### src/rtl/seq_det_rr_sched.sv
// Round-robin scheduler sharing one non-overlapping "1001" detector among N_CH serial channels.
// Each channel keeps its own 2-bit detector state; one granted bit is processed per clock.
module seq_det_rr_sched #(
  parameter int N_CH = 4,
  parameter int CH_W = $clog2(N_CH)
) (
  input  logic            clk,
  input  logic            reset_n,
  input  logic [N_CH-1:0] req,
  input  logic [N_CH-1:0] bit_in,
  input  logic [N_CH-1:0] clr,
  output logic [N_CH-1:0] gnt,
  output logic            det,
  output logic [CH_W-1:0] det_ch,
  output logic [7:0]      det_cnt
);

  localparam logic [1:0] S0 = 2'd0;  // idle
  localparam logic [1:0] S1 = 2'd1;  // seen "1"
  localparam logic [1:0] S2 = 2'd2;  // seen "10"
  localparam logic [1:0] S3 = 2'd3;  // seen "100"

  logic [1:0]      r_st [N_CH];
  logic [CH_W-1:0] r_ptr;
  logic            r_det;
  logic [CH_W-1:0] r_det_ch;
  logic [7:0]      r_det_cnt;

  logic            w_any;
  logic [CH_W-1:0] w_cand;
  logic [CH_W-1:0] w_idx;
  logic [CH_W-1:0] w_ptr_nxt;
  logic [N_CH-1:0] w_gnt;
  logic [1:0]      w_st_cur;
  logic [1:0]      w_st_nxt;
  logic            w_bit;
  logic            w_hit;

  // Search ptr, ptr+1, ... mod N_CH; first requester wins. Reset masks every grant.
  always_comb begin
    // NOTE: every signal written here gets a default first, so no latch can be inferred.
    w_any  = 1'b0;
    w_idx  = '0;
    w_cand = '0;
    w_gnt  = '0;
    for (int j = 0; j < N_CH; j++) begin
      w_cand = CH_W'((int'(r_ptr) + j) % N_CH);
      if (!w_any && req[w_cand] && reset_n) begin
        w_any = 1'b1;
        w_idx = w_cand;
      end
    end
    if (w_any) w_gnt[w_idx] = 1'b1;
  end

  assign w_ptr_nxt = (w_idx == CH_W'(N_CH - 1)) ? '0 : w_idx + CH_W'(1);

  assign w_st_cur = r_st[w_idx];
  assign w_bit    = bit_in[w_idx];

  always_comb begin
    w_st_nxt = S0;
    case (w_st_cur)
      S0:      w_st_nxt = w_bit ? S1 : S0;
      S1:      w_st_nxt = w_bit ? S1 : S2;
      S2:      w_st_nxt = w_bit ? S1 : S3;
      default: w_st_nxt = S0;  // S3 restarts on either bit: matching is non-overlapping
    endcase
  end

  // A clear on the granted channel swallows its bit, so it cannot complete a match.
  assign w_hit = w_any && (w_st_cur == S3) && w_bit && !clr[w_idx];

  always_ff @(posedge clk) begin
    if (!reset_n) begin
      // NOTE: the per-channel state array is a handful of flops that must start at S0, so it is reset like any register.
      for (int i = 0; i < N_CH; i++) r_st[i] <= S0;
      r_ptr     <= '0;
      r_det     <= 1'b0;
      r_det_ch  <= '0;
      r_det_cnt <= '0;
    end else begin
      r_det <= w_hit;
      if (w_any) begin
        r_ptr        <= w_ptr_nxt;
        r_st[w_idx]  <= w_st_nxt;
      end
      if (w_hit) begin
        r_det_ch <= w_idx;
        if (r_det_cnt != 8'hFF) r_det_cnt <= r_det_cnt + 8'd1;
      end
      // NOTE: non-blocking updates resolve last-write-wins, so this loop overrides the datapath write above.
      for (int i = 0; i < N_CH; i++) begin
        if (clr[i]) r_st[i] <= S0;
      end
    end
  end

  assign gnt     = w_gnt;
  assign det     = r_det;
  assign det_ch  = r_det_ch;
  assign det_cnt = r_det_cnt;

endmodule
### config.mk
export PLATFORM = ihp-sg13g2
export DESIGN_NAME = seq_det_rr_sched
export DESIGN_NICKNAME = d
export VERILOG_FILES = /design/src/rtl/seq_det_rr_sched.sv
export SDC_FILE = /design/constraint.sdc
export NUM_CORES = 1
export LEC_CHECK = 0
export BUFFER_PORTS_ARGS = -buffer_cell sg13g2_buf_2
export CELL_PAD_IN_SITES_DETAIL_PLACEMENT = 1
export CELL_PAD_IN_SITES_GLOBAL_PLACEMENT = 2
export CORE_MARGIN = 20
export CORE_UTILIZATION = 38
export DETAILED_ROUTE_END_ITERATION = 16
export GPL_TIMING_DRIVEN = 0
export PLACE_DENSITY = 0.87
export SYNTH_ARGS = -nofsm -noshare
export SYNTH_HDL_FRONTEND = slang
export SYNTH_SLANG_ARGS = --single-unit
export TNS_END_PERCENT = 50
### constraint.sdc
create_clock -name clk -period 3.65 [get_ports clk]
set_input_delay 0.73 -clock clk [delete_from_list [all_inputs] [get_ports clk]]
set_output_delay 0.73 -clock clk [all_outputs]
set_load 0.03 [all_outputs]
### ihp-sg13g2_excerpts/config.mk
# Excerpt of ihp-sg13g2/config.mk
# A value set with ?= is a default, which the design's own settings replace.
export DONT_USE_CELLS += \
sg13g2_lgcp_1 \
sg13g2_sighold \
sg13g2_slgcp_1 \
sg13g2_dfrbp_2
export MIN_ROUTING_LAYER    ?= Metal2
export MAX_ROUTING_LAYER    ?= Metal5
### ihp-sg13g2_excerpts/tech.lef
# Excerpt of ihp-sg13g2/lef/sg13g2_tech.lef
LAYER Metal2
  TYPE ROUTING ;
  DIRECTION VERTICAL ;
  PITCH 0.48 ;
  WIDTH 0.20 ;
END Metal2
LAYER Metal3
  TYPE ROUTING ;
  DIRECTION HORIZONTAL ;
  PITCH 0.42 ;
  WIDTH 0.20 ;
END Metal3
LAYER Metal4
  TYPE ROUTING ;
  DIRECTION VERTICAL ;
  PITCH 0.48 ;
  WIDTH 0.20 ;
END Metal4
LAYER Metal5
  TYPE ROUTING ;
  DIRECTION HORIZONTAL ;
  PITCH 0.42 ;
  WIDTH 0.20 ;
END Metal5
# Excerpt of ihp-sg13g2/lef/sg13g2_stdcell.lef
SITE CoreSite
  CLASS CORE ;
  SIZE 0.48 BY 3.78 ;
END CoreSite
### ihp-sg13g2_excerpts/setRC.tcl
# Excerpt of ihp-sg13g2/setRC.tcl
# Resistance in kohm and capacitance in pF, per um of wire. Final timing uses extracted values instead.
set_layer_rc -layer Metal2 -resistance 2.53519E-03 -capacitance 1.69121E-04
set_layer_rc -layer Metal3 -resistance 1.54329E-03 -capacitance 1.82832E-04
set_layer_rc -layer Metal4 -resistance 6.31424E-04 -capacitance 1.66454E-04
set_layer_rc -layer Metal5 -resistance 6.84051E-04 -capacitance 8.57431E-05
set_wire_rc -signal -resistance 2.07259E-03 -capacitance 1.73072E-04
set_wire_rc -clock -resistance 2.48603E-03 -capacitance 1.44812E-04
### ihp-sg13g2_excerpts/cells.lib
/* An excerpt, not the whole library; the values are those that the flow read. It holds, for a
   selection of cell families, the type with the most total area after synthesis of the first run.
   Some cells of the worst setup path after layout of the first run are included. Delay tables are
   given for some arcs of that path. Further tables are examples, with their first few index points
   only. Everything else is left out. */
/* ihp-sg13g2/lib/sg13g2_stdcell_typ_1p20V_25C.lib */
library (sg13g2_stdcell_typ_1p20V_25C) {
  delay_model : table_lookup;
  capacitive_load_unit (1,pf);
  leakage_power_unit : "1pW";
  time_unit : "1ns";
  voltage_unit : "1V";
  nom_temperature : 25;
  nom_voltage : 1.2;
  operating_conditions (sg13g2_stdcell_typ_1p20V_25C) {
    process : 1;
    temperature : 25;
    voltage : 1.2;
  }
  lu_table_template (TIMING_DELAY_7x7ds1) {
    variable_1 : input_net_transition;
    variable_2 : total_output_net_capacitance;
  }
  power_lut_template (passive_POWER_7x1ds1) {
    variable_1 : input_transition_time;
  }
  cell (sg13g2_buf_2) {
    area : 9.072;
    pin (X) {
      direction : "output";
      function : "A";
      timing () {
        related_pin : "A";
        timing_sense : positive_unate;
        timing_type : combinational;
        cell_rise (TIMING_DELAY_7x7ds1) {
          index_1 ("0.0186, 0.0966, 0.174, 0.3294, 0.6408, 1.263, 2.5074");
          index_2 ("0.001, 0.0468, 0.078, 0.1296, 0.216, 0.36, 0.6");
          values ( \
            "0.0560683, 0.126202, 0.169967, 0.241918, 0.362315, 0.562233, 0.895548", \
            "0.0935084, 0.164723, 0.20844, 0.280341, 0.400506, 0.601202, 0.934418", \
            "0.117733, 0.190429, 0.234213, 0.306203, 0.42641, 0.626761, 0.960431", \
            "0.152792, 0.229717, 0.272788, 0.344359, 0.46425, 0.664215, 0.997503", \
            "0.200937, 0.287749, 0.330368, 0.401223, 0.520785, 0.719891, 1.05289", \
            "0.26609, 0.368462, 0.411913, 0.48229, 0.601108, 0.800279, 1.13212", \
            "0.354724, 0.48041, 0.528316, 0.600564, 0.719995, 0.917843, 1.24889" \
          );
        }
      }
    }
    pin (A) {
      direction : "input";
      capacitance : 0.00261926;
    }
  }
  cell (sg13g2_dfrbpq_1) {
    area : 48.9888;
    cell_leakage_power : 510.516;
    pin (Q) {
      direction : "output";
      function : "IQ";
    }
    pin (CLK) {
      direction : "input";
      capacitance : 0.00276968;
      internal_power () {
        rise_power (passive_POWER_7x1ds1) {
          index_1 ("0.0186, 0.0966");
          values ( \
            "0.0110468, 0.0106605" \
          );
        }
      }
    }
    pin (D) {
      direction : "input";
      capacitance : 0.00141962;
    }
    pin (RESET_B) {
      direction : "input";
      capacitance : 0.00508666;
    }
    ff (IQ,IQN) {
      clear : "RESET_B'";
      clocked_on : "CLK";
      next_state : "D";
    }
  }
  cell (sg13g2_mux4_1) {
    area : 38.1024;
    cell_leakage_power : 464.975;
    pin (X) {
      direction : "output";
      function : "(A0*(!S0*!S1))+(A1*(S0*!S1))+(A2*(!S0*S1))+(A3*(S0*S1))";
    }
    pin (A0) {
      direction : "input";
      capacitance : 0.0027824;
    }
    pin (A1) {
      direction : "input";
      capacitance : 0.00275974;
    }
    pin (A2) {
      direction : "input";
      capacitance : 0.00278105;
    }
    pin (A3) {
      direction : "input";
      capacitance : 0.00284281;
    }
    pin (S0) {
      direction : "input";
      capacitance : 0.00824878;
    }
    pin (S1) {
      direction : "input";
      capacitance : 0.00501805;
    }
  }
  cell (sg13g2_nand3_1) {
    area : 9.072;
    cell_leakage_power : 87.1848;
    pin (Y) {
      direction : "output";
      function : "!(A*B*C)";
    }
    pin (A) {
      direction : "input";
      capacitance : 0.00287977;
    }
    pin (B) {
      direction : "input";
      capacitance : 0.00300949;
    }
    pin (C) {
      direction : "input";
      capacitance : 0.00297917;
    }
  }
  cell (sg13g2_nor2_1) {
    area : 7.2576;
    cell_leakage_power : 82.9235;
    pin (Y) {
      direction : "output";
      function : "!(A+B)";
    }
    pin (A) {
      direction : "input";
      capacitance : 0.00304068;
    }
    pin (B) {
      direction : "input";
      capacitance : 0.00291906;
    }
  }
  cell (sg13g2_o21ai_1) {
    area : 9.072;
    pin (Y) {
      direction : "output";
      function : "!((A1+A2)*B1)";
      timing () {
        related_pin : "A1";
        timing_sense : negative_unate;
        timing_type : combinational;
        cell_rise (TIMING_DELAY_7x7ds1) {
          index_1 ("0.0186, 0.0966, 0.174, 0.3294, 0.6408, 1.263, 2.5074");
          index_2 ("0.001, 0.0234, 0.039, 0.0648, 0.108, 0.18, 0.3");
          values ( \
            "0.0668415, 0.223627, 0.330984, 0.508018, 0.804765, 1.29807, 2.12143", \
            "0.0953483, 0.256032, 0.363672, 0.540956, 0.837477, 1.33134, 2.15476", \
            "0.113884, 0.283765, 0.391799, 0.569293, 0.86581, 1.36012, 2.18272", \
            "0.14018, 0.334521, 0.447091, 0.626565, 0.923634, 1.41808, 2.24234", \
            "0.177062, 0.419033, 0.545726, 0.737104, 1.04045, 1.5361, 2.35958", \
            "0.230108, 0.545586, 0.69841, 0.92049, 1.25197, 1.76604, 2.59242", \
            "0.311662, 0.729801, 0.929623, 1.20332, 1.59581, 2.17108, 3.04503" \
          );
        }
      }
    }
    pin (A1) {
      direction : "input";
      capacitance : 0.00337155;
    }
    pin (A2) {
      direction : "input";
      capacitance : 0.0033406;
    }
    pin (B1) {
      direction : "input";
      capacitance : 0.00320963;
    }
  }
}
======== Word level (Yosys, flattened, before mapping) ========
Memory sizes are Yosys's and may differ from the RTL's.
Index checks and enable logic that the tools add are counted.
cells by class
  reductions and logical operators ........ 17
  eq/ne operators ......................... 9
  $add $sub $neg .......................... 5
  magnitude comparators ................... 6
  bitwise gates (word level) .............. 16
  multiplexer cells ....................... 48
operators with widths
  operator                                                     number
  2-to-1 mux 1 bit                                             28
  2-to-1 mux 2 bit                                             11
  less-than comparator 2 x 3 -> 1 bit (second input constant)  5
  == test 2 bit (second input constant)                        7
  binary-select mux 1 bit (select 2 bit)                       6
  logical AND 1 bit                                            11
  adder 8 x 1 -> 8 bit (second input constant)                 1
  AND 1 bit                                                    8
  != test 8 bit (second input constant)                        1
  one-hot mux 2 bit (3 select lines)                           1
  adder 2 x 1 -> 2 bit (second input constant)                 2
  adder 2 bit (second input constant)                          2
  logical NOT 1 bit                                            4
  2-to-1 mux 4 bit                                             1
  inverter 1 bit                                               4
  bitwise OR 1 bit                                             4
  demux 1 bit (select 2 bit)                                   1
  == test 2 x 1 -> 1 bit (second input constant)               1
  >= comparator 2 x 1 -> 1 bit (second input constant)         1
  logical NOT 2 bit                                            1
  AND reduction 2 bit                                          1
word-level totals
  memories kept ........................... 1
  input port bits ......................... 14
  output and inout bits ................... 15
  bits in writable memories ............... 8
  word-level logic and storage cells ...... 106
  flip-flop bits (word level) ............. 13
memory list
  memory  words  width  read ports  clocked after Yosys merged registers in  write ports  RTL line  source
  r_st    4      2      1           0                                        5            23        logic [1:0] r_st [N_CH];

======== Depth between registers and ports, before layout ========
Gate-level depths: netlist of the first run.
  depth after elaboration ................. 23
  gate-level depth with buffers ........... 10
  depth with buffers taken out ............ 8

======== Least setup slack after synthesis of the first run ========
Ideal clock, no wire load.
  path kind ............................... in2out
  start point ............................. in req[3]
  end point ............................... out gnt[0]
  required time ........................... 2.920 ns
  setup slack ............................. 1.352 ns
  path buffers ............................ 1
  arrival time ............................ 1.568 ns
  cell stages on the path ................. 6
  cell sequence ........................... nand3b_1 mux2_1 o21ai_1 buf_1 nand3_1 inv_1
on the way
  longest elaborated chain between the ends .. 21
  elaborated cells between the ends (all ways) .. 32
  those cells by class .................... order compare (2); mux (19); reduce/logical (11)
RTL lines
  what                                                                                                       RTL line  source
  start, declared                                                                                            9         input logic [N_CH-1:0] req,
  binary-select mux 1 bit (select 2 bit)                                                                     48        if (!w_any && req[w_cand] && reset_n) begin
  2-to-1 mux 1 bit (not written as such)                                                                     48
  logical AND 1 bit                                                                                          48
  2-to-1 mux 1 bit                                                                                           48
  logical NOT 1 bit                                                                                          48
  logical AND 1 bit (2 in series)                                                                            48
  2-to-1 mux 1 bit                                                                                           48
  logical NOT 1 bit                                                                                          48
  (+3 left out)                                                                                              -
  logical NOT 1 bit                                                                                          48
  logical AND 1 bit (2 in series)                                                                            48
  2-to-1 mux 2 bit                                                                                           48
  less-than comparator 2 x 3 -> 1 bit (not written as such) or >= comparator 2 x 1 -> 1 bit (tied branches)  53        if (w_any) w_gnt[w_idx] = 1'b1;
  logical AND 1 bit (not written as such)                                                                    53
  2-to-1 mux 1 bit (not written as such)                                                                     53
  demux 1 bit (select 2 bit)                                                                                 53
  2-to-1 mux 4 bit (*)                                                                                       53
  end, declared                                                                                              12        output logic [N_CH-1:0] gnt,
Mark *: on every way between the ends. The rest lies on a longest branch, timed or not. The select of a mux whose other input is x is not followed.

======== Worst setup path in the final report of the first run ========
  start point ............................. in reset_n
  end point ............................... out gnt[1]
on the way
  longest elaborated chain between the ends .. 19
  elaborated cells between the ends (all ways) .. 24
  those cells by class .................... order compare (2); mux (11); reduce/logical (11)
RTL lines
  what                                                                                                       RTL line  source
  start, declared                                                                                            8         input logic reset_n,
  logical AND 1 bit                                                                                          48
  2-to-1 mux 1 bit                                                                                           48
  logical NOT 1 bit                                                                                          48
  logical AND 1 bit (2 in series)                                                                            48
  2-to-1 mux 1 bit                                                                                           48
  logical NOT 1 bit                                                                                          48
  logical AND 1 bit (2 in series)                                                                            48
  2-to-1 mux 1 bit                                                                                           48
  logical NOT 1 bit                                                                                          48
  logical AND 1 bit (2 in series)                                                                            48
  2-to-1 mux 2 bit                                                                                           48
  less-than comparator 2 x 3 -> 1 bit (not written as such) or >= comparator 2 x 1 -> 1 bit (tied branches)  53
  logical AND 1 bit (not written as such)                                                                    53
  2-to-1 mux 1 bit (not written as such)                                                                     53
  demux 1 bit (select 2 bit)                                                                                 53
  2-to-1 mux 4 bit (*)                                                                                       53
Mark *: on every way between the ends. The rest lies on a longest branch, timed or not.

======== The excerpt's cells in the synthesized netlist of the first run ========
instances and area
  cell type                      number  total area (sq um)
  dfrbpq_1                       21      1028.8
  mux4_1                         5       190.5
  nand3_1                        21      190.5
  nor2_1                         15      108.9
  o21ai_1                        10      90.7
  types not in the excerpt (22)  84      829.2
  total                          156     2438.6

======== Slew, load and delay along the final worst setup path of the first run ========
Loads are pin plus wire capacitance. Wire resistance can move a delay away from a plain table lookup.
launch
  path kind ............................... in2out
  arrival at the input port ............... 0.7300 ns
arc by arc
  cell type  pins     edge in and out  input wire delay (ns)  input transition (ns)  fanout  load capacitance (pF)  arc delay (ns)
  buf_1      A -> X   rise -> rise     0.0000                 0.0001                 3       0.0169                 0.0881
  buf_1      A -> X   rise -> rise     0.0001                 0.0761                 8       0.0375                 0.1793
  o21ai_1    B1 -> Y  rise -> fall     0.0003                 0.1582                 2       0.0095                 0.1099
  o21ai_1    A1 -> Y  fall -> rise     0.0001                 0.0867                 1       0.0036                 0.1100
  buf_1      A -> X   rise -> rise     0.0000                 0.0754                 3       0.0129                 0.1089
  buf_1      A -> X   rise -> rise     0.0002                 0.0616                 8       0.0540                 0.2188
  nand2_1    A -> Y   rise -> fall     0.0004                 0.2243                 5       0.0265                 0.2337
  inv_1      A -> Y   fall -> rise     0.0006                 0.1873                 2       0.0085                 0.0889
  buf_2      A -> X   rise -> rise     0.0001                 0.0702                 1       0.0365                 0.1353
at the end point
  arrival time ............................ 2.0056 ns
  required time ........................... 2.9200 ns
  setup slack ............................. 0.9144 ns

==> impl_metrics.ini, run 1 <==
[worst_setup_path]
path_cells = buf_1 -> buf_1 -> o21ai_1 -> o21ai_1 -> buf_1 -> buf_1 -> nand2_1 -> inv_1 -> buf_2
r2r_setup_slack_ns = 1.60
path_common_cell = buf_1
worst-r2r-cell-count = 10
path_max_fanout = 8
setup.worst_path.class = in -> out
crit_required_ns = 2.92
r2r_end = det_cnt[5]
start_kind = input pin
worstReg2RegStart = r_ptr[0]
arrival_ns = 2.01
crit_slowest_cell = nand2_1
cpPeakStageDelay_ns = 0.23
endpoint_kind = output pin

[synthesis]
yosys-top-cells-count = dfrbpq_1 (21), nand3_1 (21), inv_1 (17)
yosys_warnings = 1
synthCells = 156
synth_seq_cells = 21
synth.yosys.seq_area_share_pct = 42.19
yosysTopAreaCellShare_pct = 42.19
avgSynthCellArea_um2 = 15.63
synth_area_mm2 = 0.002439
ys_top_cells_by_area = dfrbpq_1 (42%), mux4_1 (7.8%), nand3_1 (7.8%), mux2_1 (6.0%), nor2_1 (4.5%)
synth.largest_area_cell = dfrbpq_1
synthFlopType = dfrbpq_1
synth_cell_types = 27

[clock_network]
cts_buffers = 5
clkLatencyLatePin_ns = 0.19
postCtsHoldBufs = 0
htreeDepth = 2
cts-resized-gates = 0
cts.clk_slew.worst_paths_ns = 0.05
cts_buffer_depth = 2
cts_setup_buffers = 0
cts_tree = done
root_buffer = buf_4
clock-sinks = 21

[route]
drt-pass1-iter-count = 4
wl_per_cell_um = 25.87
routed_wirelength_mm = 5.561
drt-initial-drc-count = 56
vias_per_cell = 5.749
vias = 1236
metal2_length_mm = 3.361
metal4_wirelength_um = 83
drc = 0
ant_nets = 0
wl_metal3_mm = 2.116

[final_layout]
layout-drive-gt1-share_pct = 16.28
area_growth_pct = 20.83
fillerInstances = 455
antenna_cells = 0
fin_nets = 228
seq_area_mm2 = 0.001029
multiInputGateArea_mm2 = 0.001252

[sta]
timing_max_transition_violations_final = 0
fin_worst_skew_ns = 0.004316
period_share_pct = 74.95
hold_viol = 0
worst-slew-pin-transition_ns = 0.2244
timing.final.ws_setup_ns = 0.9144
rsz0062_at_grt = false
fmax_mhz = 365.6
setup_violations = 0
drv_fanout = 0
period_needed_ns = 2.736
timing.hold.ws_ns = 0.2974
setup_tns_ns = 0
slew_headroom_pct = 91.05

[min_path]
holdPathEnd = det_ch[0]
min_from = det_ch[0]
hold_depth = 2
hp-class = reg -> reg

[global_route]
grt_pass1_vias = 1376
grt_overflow = 0
grt_max_degree = 9
grt_pass1_wl_mm = 8.740
grt_usage_pct = 5.528
antenna_found_initial = 0

[floorplan]
die_area_mm2 = 0.01443
start_util_pct = 40.48
ios = 29
taps = 0
die_w_um = 120.1
die_y_um = 120.1
core_mm2 = 0.006024
fp-row-count = 20

[run]
maxCapViolCount = 0

[placement]
gp_congestion = 0.4827
pre_cts_slack_ns = 0.8992
port_buffers = 27
dp_hpwl_mm = 4.532

[status]
outcome = finished, final reports clean

[pwr]
ir_drop_v = 0.001260
powerDensity_mw_per_mm2 = 168.6
leakagePower_nw = 179.4
==> routing by layer <==
layer	track usage (%)	part of all wire, %
Metal4	0.06691	1.5
Metal5	0	0
Metal3	7.562	38
Metal2	15.52	60
==> worst max-delay path: cells and delay by family <==
kind,cells,cell delay [ns]
buffers and inverters,6,0.83
AOI/OAI and AO/OA,2,0.22
and+or+nand+nor,1,0.23
==> layout by cell type (no fill, tap or decap) <==
| master | instances |
|---|---|
| buf_2 | 27 |
| nand3_1 | 21 |
| dfrbpq_1 | 21 |
| tiehi | 21 |
| inv_1 | 20 |
| nor2_1 | 15 |
| o21ai_1 | 10 |
| mux2_1 | 8 |
| buf_1 | 8 |
| nand2_1 | 8 |
| a21oi_1 | 7 |
| buf_4 | 7 |
| nand3b_1 | 6 |
| nand2b_1 | 6 |
| mux4_1 | 5 |
| nor4_1 | 4 |
| and2_1 | 4 |
| nor3_1 | 4 |
| nor2b_1 | 3 |
| and3_1 | 2 |
| or2_1 | 1 |
| or3_1 | 1 |
| nor3_2 | 1 |
| a221oi_1 | 1 |
| xnor2_1 | 1 |
| and4_1 | 1 |
| nand4_1 | 1 |
| a21o_1 | 1 |
==> cell families after synthesis <==
family                    synth area share (%)
AOI/OAI and AO/OA                        7.440
xor gates and xnor gates                0.5952
buffers and inverters                    6.176
DFF                                      42.19
muxes                                    13.76
other                                   0.2976
and+or+nand+nor                          29.54
==> worst max path at each step <==
stage | slack, ns | to | cells past startpoint | from
finish | 0.91 | gnt[1] | 9 | reset_n
global route | 0.81 | gnt[1] | 9 | reset_n
CTS | 0.89 | gnt[1] | 9 | reset_n
detailed placement | 0.90 | gnt[1] | 9 | reset_n
global placement | 1.06 | gnt[1] | 7 | reset_n
floorplan | 1.35 | gnt[0] | 6 | req[3]
==> state kept, by name (all words and copies together), names as in the netlist <==
name / flops
r_st: 8
det_ch: 2
det: 1
det_cnt: 8
r_ptr: 2
==> cell type report <==
| cell class | instances | share of cell area (%) |
|---|---|---|
| plain buffers | 6 | 1.970 |
| clock buffers | 5 | 2.463 |
| clock inverters | 3 | 0.5542 |
| inverters | 17 | 3.140 |
| multi-input cells | 111 | 42.49 |
| flip-flops and latches | 21 | 34.91 |
| tie cells | 21 | 5.172 |
| repair buffers | 31 | 9.298 |
==> power breakdown <==
part           switching, mW  internal, mW
clock network         0.0558        0.0530
logic                 0.0371        0.0310
registers            0.00348         0.316
==> per-stage QoR <==
step	total power, mW	area (um^2)	instances	utilization (%)
after global placement	0.3870	2829	203	46.96
after detailed placement	0.3916	2858	207	47.44
after floorplan	0.3698	2584	176	-
final	0.4967	2947	215	48.92
after global routing	0.5160	2947	215	48.92
after CTS	0.5003	2947	215	48.92
Note: power is estimated with default switching activity, not from simulation.
==> run 2, diff against run 1 <==
--- a/config.mk
+++ b/config.mk
@@ -9,10 +9,10 @@
 export CELL_PAD_IN_SITES_DETAIL_PLACEMENT = 1
 export CELL_PAD_IN_SITES_GLOBAL_PLACEMENT = 2
 export CORE_MARGIN = 20
-export CORE_UTILIZATION = 38
+export CORE_UTILIZATION = 32
 export DETAILED_ROUTE_END_ITERATION = 16
 export GPL_TIMING_DRIVEN = 0
-export PLACE_DENSITY = 0.87
+export PLACE_DENSITY = 0.78
 export SYNTH_ARGS = -nofsm -noshare
 export SYNTH_HDL_FRONTEND = slang
 export SYNTH_SLANG_ARGS = --single-unit
==> constraint.sdc (replaced) <==
create_clock -name clk -period 2.4 [get_ports clk]
set_input_delay 0.48 -clock clk [delete_from_list [all_inputs] [get_ports clk]]
set_output_delay 0.48 -clock clk [all_outputs]
set_load 0.03 [all_outputs]
==> impl_metrics.ini, run 2 (same netlist as run 1, synthesis figures left out) <==
[placement]
dp_hpwl_mm = 4.286
pre_cts_slack_ns = 0.03457
gp_congestion = 0.5016
placed_cells = 207
port_buffers = 27
post_dp_cell_area_mm2 = 0.002858

[clock_network]
cts_buffers = 5
cts_buffer_depth = 2
clkLatencyLatePin_ns = 0.20
cts-resized-gates = 0
htreeDepth = 2
root_buffer = buf_4
clock-sinks = 21
postCtsHoldBufs = 0
cts.clk_slew.worst_paths_ns = 0.05
cts_tree = done
cts_setup_buffers = 0

[pwr]
clockPowerShare_pct = 22.3
power_frac_seq_pct = 64.2
comb_power_share_pct = 13.5
p_int_mw = 0.6084
switching_share_pct = 19.53
p_sw_mw = 0.1477
ir_drop_v = 0.001217
total_power_mw = 0.7563
leakagePower_nw = 257.7
powerDensity_mw_per_mm2 = 256.7

[worst_setup_path]
critical_path_cell_count = 9
path_max_fanout = 8
start_kind = input pin
crit_family = buffers and inverters
worst-path-buf-inv = 6
arrival_ns = 1.74
crit_required_ns = 1.92
worst-r2r-cell-count = 10
cpPeakStageDelay_ns = 0.23
crit_slowest_cell = nand2_1
path_cells = buf_1 -> buf_1 -> o21ai_1 -> o21ai_1 -> buf_1 -> buf_1 -> nand2_1 -> inv_1 -> buf_2
setup.worst_path.class = in -> out
endpoint_kind = output pin
path_common_cell = buf_1

[route]
routed_wirelength_mm = 5.339
vias_per_cell = 5.577
vias = 1199
drt-pass1-iter-count = 4
drc = 0
ant_nets = 0
wl_per_cell_um = 24.83
drt-initial-drc-count = 37

[final_layout]
final_common_cell = buf_2
layout-drive-gt1-share_pct = 16.28
final_area_mm2 = 0.002947
area_growth_pct = 20.83
fin_nets = 228
antenna_cells = 0
mostFrequentLayoutCells = buf_2 (27), nand3_1 (21), dfrbpq_1 (21), tiehi (21), inv_1 (20)
instances_no_fill = 215

[floorplan]
core_mm2 = 0.007225
start_util_pct = 33.75
taps = 0
die_w_um = 127.3
die_area_mm2 = 0.01620
ios = 29
die_y_um = 127.3
fp-row-count = 22

[sta]
period_needed_ns = 2.217
period_share_pct = 92.39
fin_worst_skew_ns = 0.008617
timing.final.ws_setup_ns = 0.1825
worst-slew-pin-transition_ns = 0.2169
fmax_mhz = 451.0
setup_violations = 0
slew_headroom_pct = 91.35
rsz0062_at_grt = false
timing_max_transition_violations_final = 0
hold_viol = 0
setup_tns_ns = 0
drv_fanout = 0

[status]
outcome = finished, final reports clean

[global_route]
grt_pass1_vias = 1332
antenna_found_initial = 0
grt_overflow = 0
grt_max_degree = 9
grt_pass1_wl_mm = 8.575
grt_usage_pct = 4.778

[min_path]
hold_depth = 2
hp-class = reg -> reg

[run]
maxCapViolCount = 0
run 2: cell counts in the layout (fill, tap and decap cells not counted):
No cell type changed its count.
run 2: routing by layer:
layer   GRT usage (%)  wire length (um)  vias to the layer above
Metal5              0                 0                        -
Metal2          13.07              3160                      537
Metal4              0                31                        0
Metal3          6.844              2147                        4
Metal1              -                 -                      658
run 2: worst paths after layout:
kind,end,start,slack (ns)
max,gnt[1],reset_n,0.18
min,det_ch[1],det_ch[1],0.30
max reg2reg,det_cnt[5],r_ptr[0],0.38
min reg2reg,det_ch[1],det_ch[1],0.30
run 2: power by group through the flow:
| stage | registers, mW | logic [mW] | clock network, mW |
|---|---|---|---|
| final | 0.485 | 0.102 | 0.169 |
| after CTS | 0.485 | 0.103 | 0.176 |
| after global routing | 0.485 | 0.113 | 0.188 |
| after global placement | 0.492 | 0.0982 | 0 |
| after detailed placement | 0.492 | 0.102 | 0 |
| after floorplan | 0.491 | 0.0719 | 0 |
run 2: layout make-up:
type	instances	area, um^2
Buffer	6	58.06
Clock buffer	5	72.58
Clock inverter	3	16.33
Fill cell	532	4278
Inverter	17	92.53
Multi-Input combinational cell	111	1252
Sequential cell	21	1029
Tie cell	21	152.4
Timing Repair Buffer	31	274.0
run 2: metrics by stage:
stage               hold WS (ns)  util, %
floorplan                 0.2808        -
global placement          0.2877    39.15
detailed placement        0.2904    39.55
CTS                       0.3072    40.78
global route              0.3263    40.78
finish                    0.3044    40.78
run 2: worst register-to-register path, stage delays in order (launching register included):
cell and delay, ns:
dfrbpq_1 0.26, nand3b_1 0.15, mux2_1 0.14, o21ai_1 0.08, buf_1 0.13, buf_1 0.22, mux4_1 0.30, or3_1 0.17
buf_4 0.09, nor4_1 0.17, mux2_1 0.20
==> run 3, diff against run 2 <==
--- a/config.mk
+++ b/config.mk
@@ -9,10 +9,10 @@
 export CELL_PAD_IN_SITES_DETAIL_PLACEMENT = 1
 export CELL_PAD_IN_SITES_GLOBAL_PLACEMENT = 2
 export CORE_MARGIN = 20
-export CORE_UTILIZATION = 32
+export CORE_UTILIZATION = 30
 export DETAILED_ROUTE_END_ITERATION = 16
 export GPL_TIMING_DRIVEN = 0
-export PLACE_DENSITY = 0.78
+export PLACE_DENSITY = 0.74
 export SYNTH_ARGS = -nofsm -noshare
 export SYNTH_HDL_FRONTEND = slang
 export SYNTH_SLANG_ARGS = --single-unit
==> impl_metrics.ini, run 3 (same netlist as run 1, synthesis figures left out) <==
[sta]
fmax_mhz = 465.1
timing_max_transition_violations_final = 0
fin_worst_skew_ns = 0.007825
timing.final.ws_setup_ns = 0.2499
slew_headroom_pct = 91.36
worst-slew-pin-transition_ns = 0.2167
setup_tns_ns = 0
period_needed_ns = 2.150
drv_fanout = 0
hold_viol = 0
rsz0062_at_grt = false
period_share_pct = 89.59
setup_violations = 0

[route]
drt-initial-drc-count = 50
ant_nets = 0
metal4_wirelength_um = 58
vias_per_cell = 5.660
wl_metal3_mm = 2.242
drc = 0
drt-pass1-iter-count = 4
wl_per_cell_um = 25.02
vias = 1217
metal2_length_mm = 3.079
routed_wirelength_mm = 5.380

[worst_setup_path]
crit_family = simple AND/OR/NAND/NOR gates
crit_required_ns = 2.48
critical_path_cell_count = 11
endpoint_kind = register
arrival_ns = 2.23
cpPeakStageDelay_ns = 0.36
worst-r2r-cell-count = 10
worst-path-buf-inv = 4
path_cells = buf_1 -> buf_1 -> o21ai_1 -> nand3b_1 -> nand3_1 -> buf_4 -> mux4_1 -> or3_1 -> buf_4 -> nor4_1 -> mux2_1
crit_slowest_cell = mux4_1
path_max_fanout = 8
setup.worst_path.class = in -> reg
start_kind = input pin

[clock_network]
cts_buffers = 5
cts.clk_slew.worst_paths_ns = 0.04
postCtsHoldBufs = 0
cts_buffer_depth = 2
root_buffer = buf_4
htreeDepth = 2
clkLatencyLatePin_ns = 0.19
cts_tree = done
cts_setup_buffers = 0
clock-sinks = 21
cts-resized-gates = 0

[floorplan]
fp-row-count = 23
ios = 29
core_mm2 = 0.007804
taps = 0
start_util_pct = 31.25
die_area_mm2 = 0.01694
die_y_um = 130.2
die_w_um = 130.2

[placement]
gp_congestion = 0.5183
pre_cts_slack_ns = 0.008846
port_buffers = 27
dp_hpwl_mm = 4.398
post_dp_cell_area_mm2 = 0.002858

[status]
outcome = finished, final reports clean

[final_layout]
fillerInstances = 589
final_area_mm2 = 0.002948
final_common_cell = buf_2
layout-drive-gt1-share_pct = 16.74
mostFrequentLayoutCells = buf_2 (28), nand3_1 (21), dfrbpq_1 (21), tiehi (21), inv_1 (20)
fin_nets = 228
area_growth_pct = 20.91
multiInputGateArea_mm2 = 0.001252
postLayoutCoreUtil_pct = 37.78
seq_area_mm2 = 0.001029
antenna_cells = 0

[global_route]
antenna_found_initial = 0
grt_pass1_wl_mm = 8.510
grt_max_degree = 9
grt_overflow = 0
grt_pass1_vias = 1337
grt_usage_pct = 4.491

[pwr]
leakagePower_nw = 291.8
ir_drop_v = 0.001178
powerDensity_mw_per_mm2 = 255.3
total_power_mw = 0.7529

[min_path]
hold_depth = 2
hp-class = reg -> reg

[run]
maxCapViolCount = 0
==> run 3: final timing paths <==
path                            slack, ns          to  startpoint
worst max register to register       0.42  det_cnt[5]    r_ptr[0]
worst min-delay path                 0.30   det_ch[0]   det_ch[0]
worst max-delay path                 0.25  det_cnt[5]     reset_n
worst min register to register       0.30   det_ch[0]   det_ch[0]
==> run 3: tightest hold or removal path, stage by stage, from the launching register on <==
cell and delay, ns:
dfrbpq_1 0.18, nand2_1 0.04, o21ai_1 0.05
==> run 3: power by group <==
part | internal (mW) | total [mW] | switching [mW]
Sequential | 0.481 | 0.486 | 0.00497
Clock | 0.0806 | 0.164 | 0.0834
Combinational | 0.0473 | 0.103 | 0.0554
==> run 3: metal layers <==
metal | global-route usage [%] | share of wire [%] | vias to the layer above
Metal1 | - | - | 660
Metal2 | 11.82 | 57 | 546
Metal3 | 6.810 | 42 | 11
Metal4 | 0 | 1.1 | 0
Metal5 | 0 | 0 | -
==> run 3: metrics by stage <==
stage / instances / hold slack (ns)
floorplan: 176 / 0.2808
global placement: 203 / 0.2876
detailed placement: 207 / 0.2862
CTS: 215 / 0.2998
global route: 215 / 0.3259
finish: 215 / 0.3004
==> run 3: final cells by class <==
type	instances	share of cell area, %
Tie cell	21	5.169
Buffer	6	1.969
Timing Repair Buffer	31	9.354
Sequential cell	21	34.89
Inverter	17	3.138
Clock inverter	3	0.5538
Multi-Input combinational cell	111	42.46
Clock buffer	5	2.462
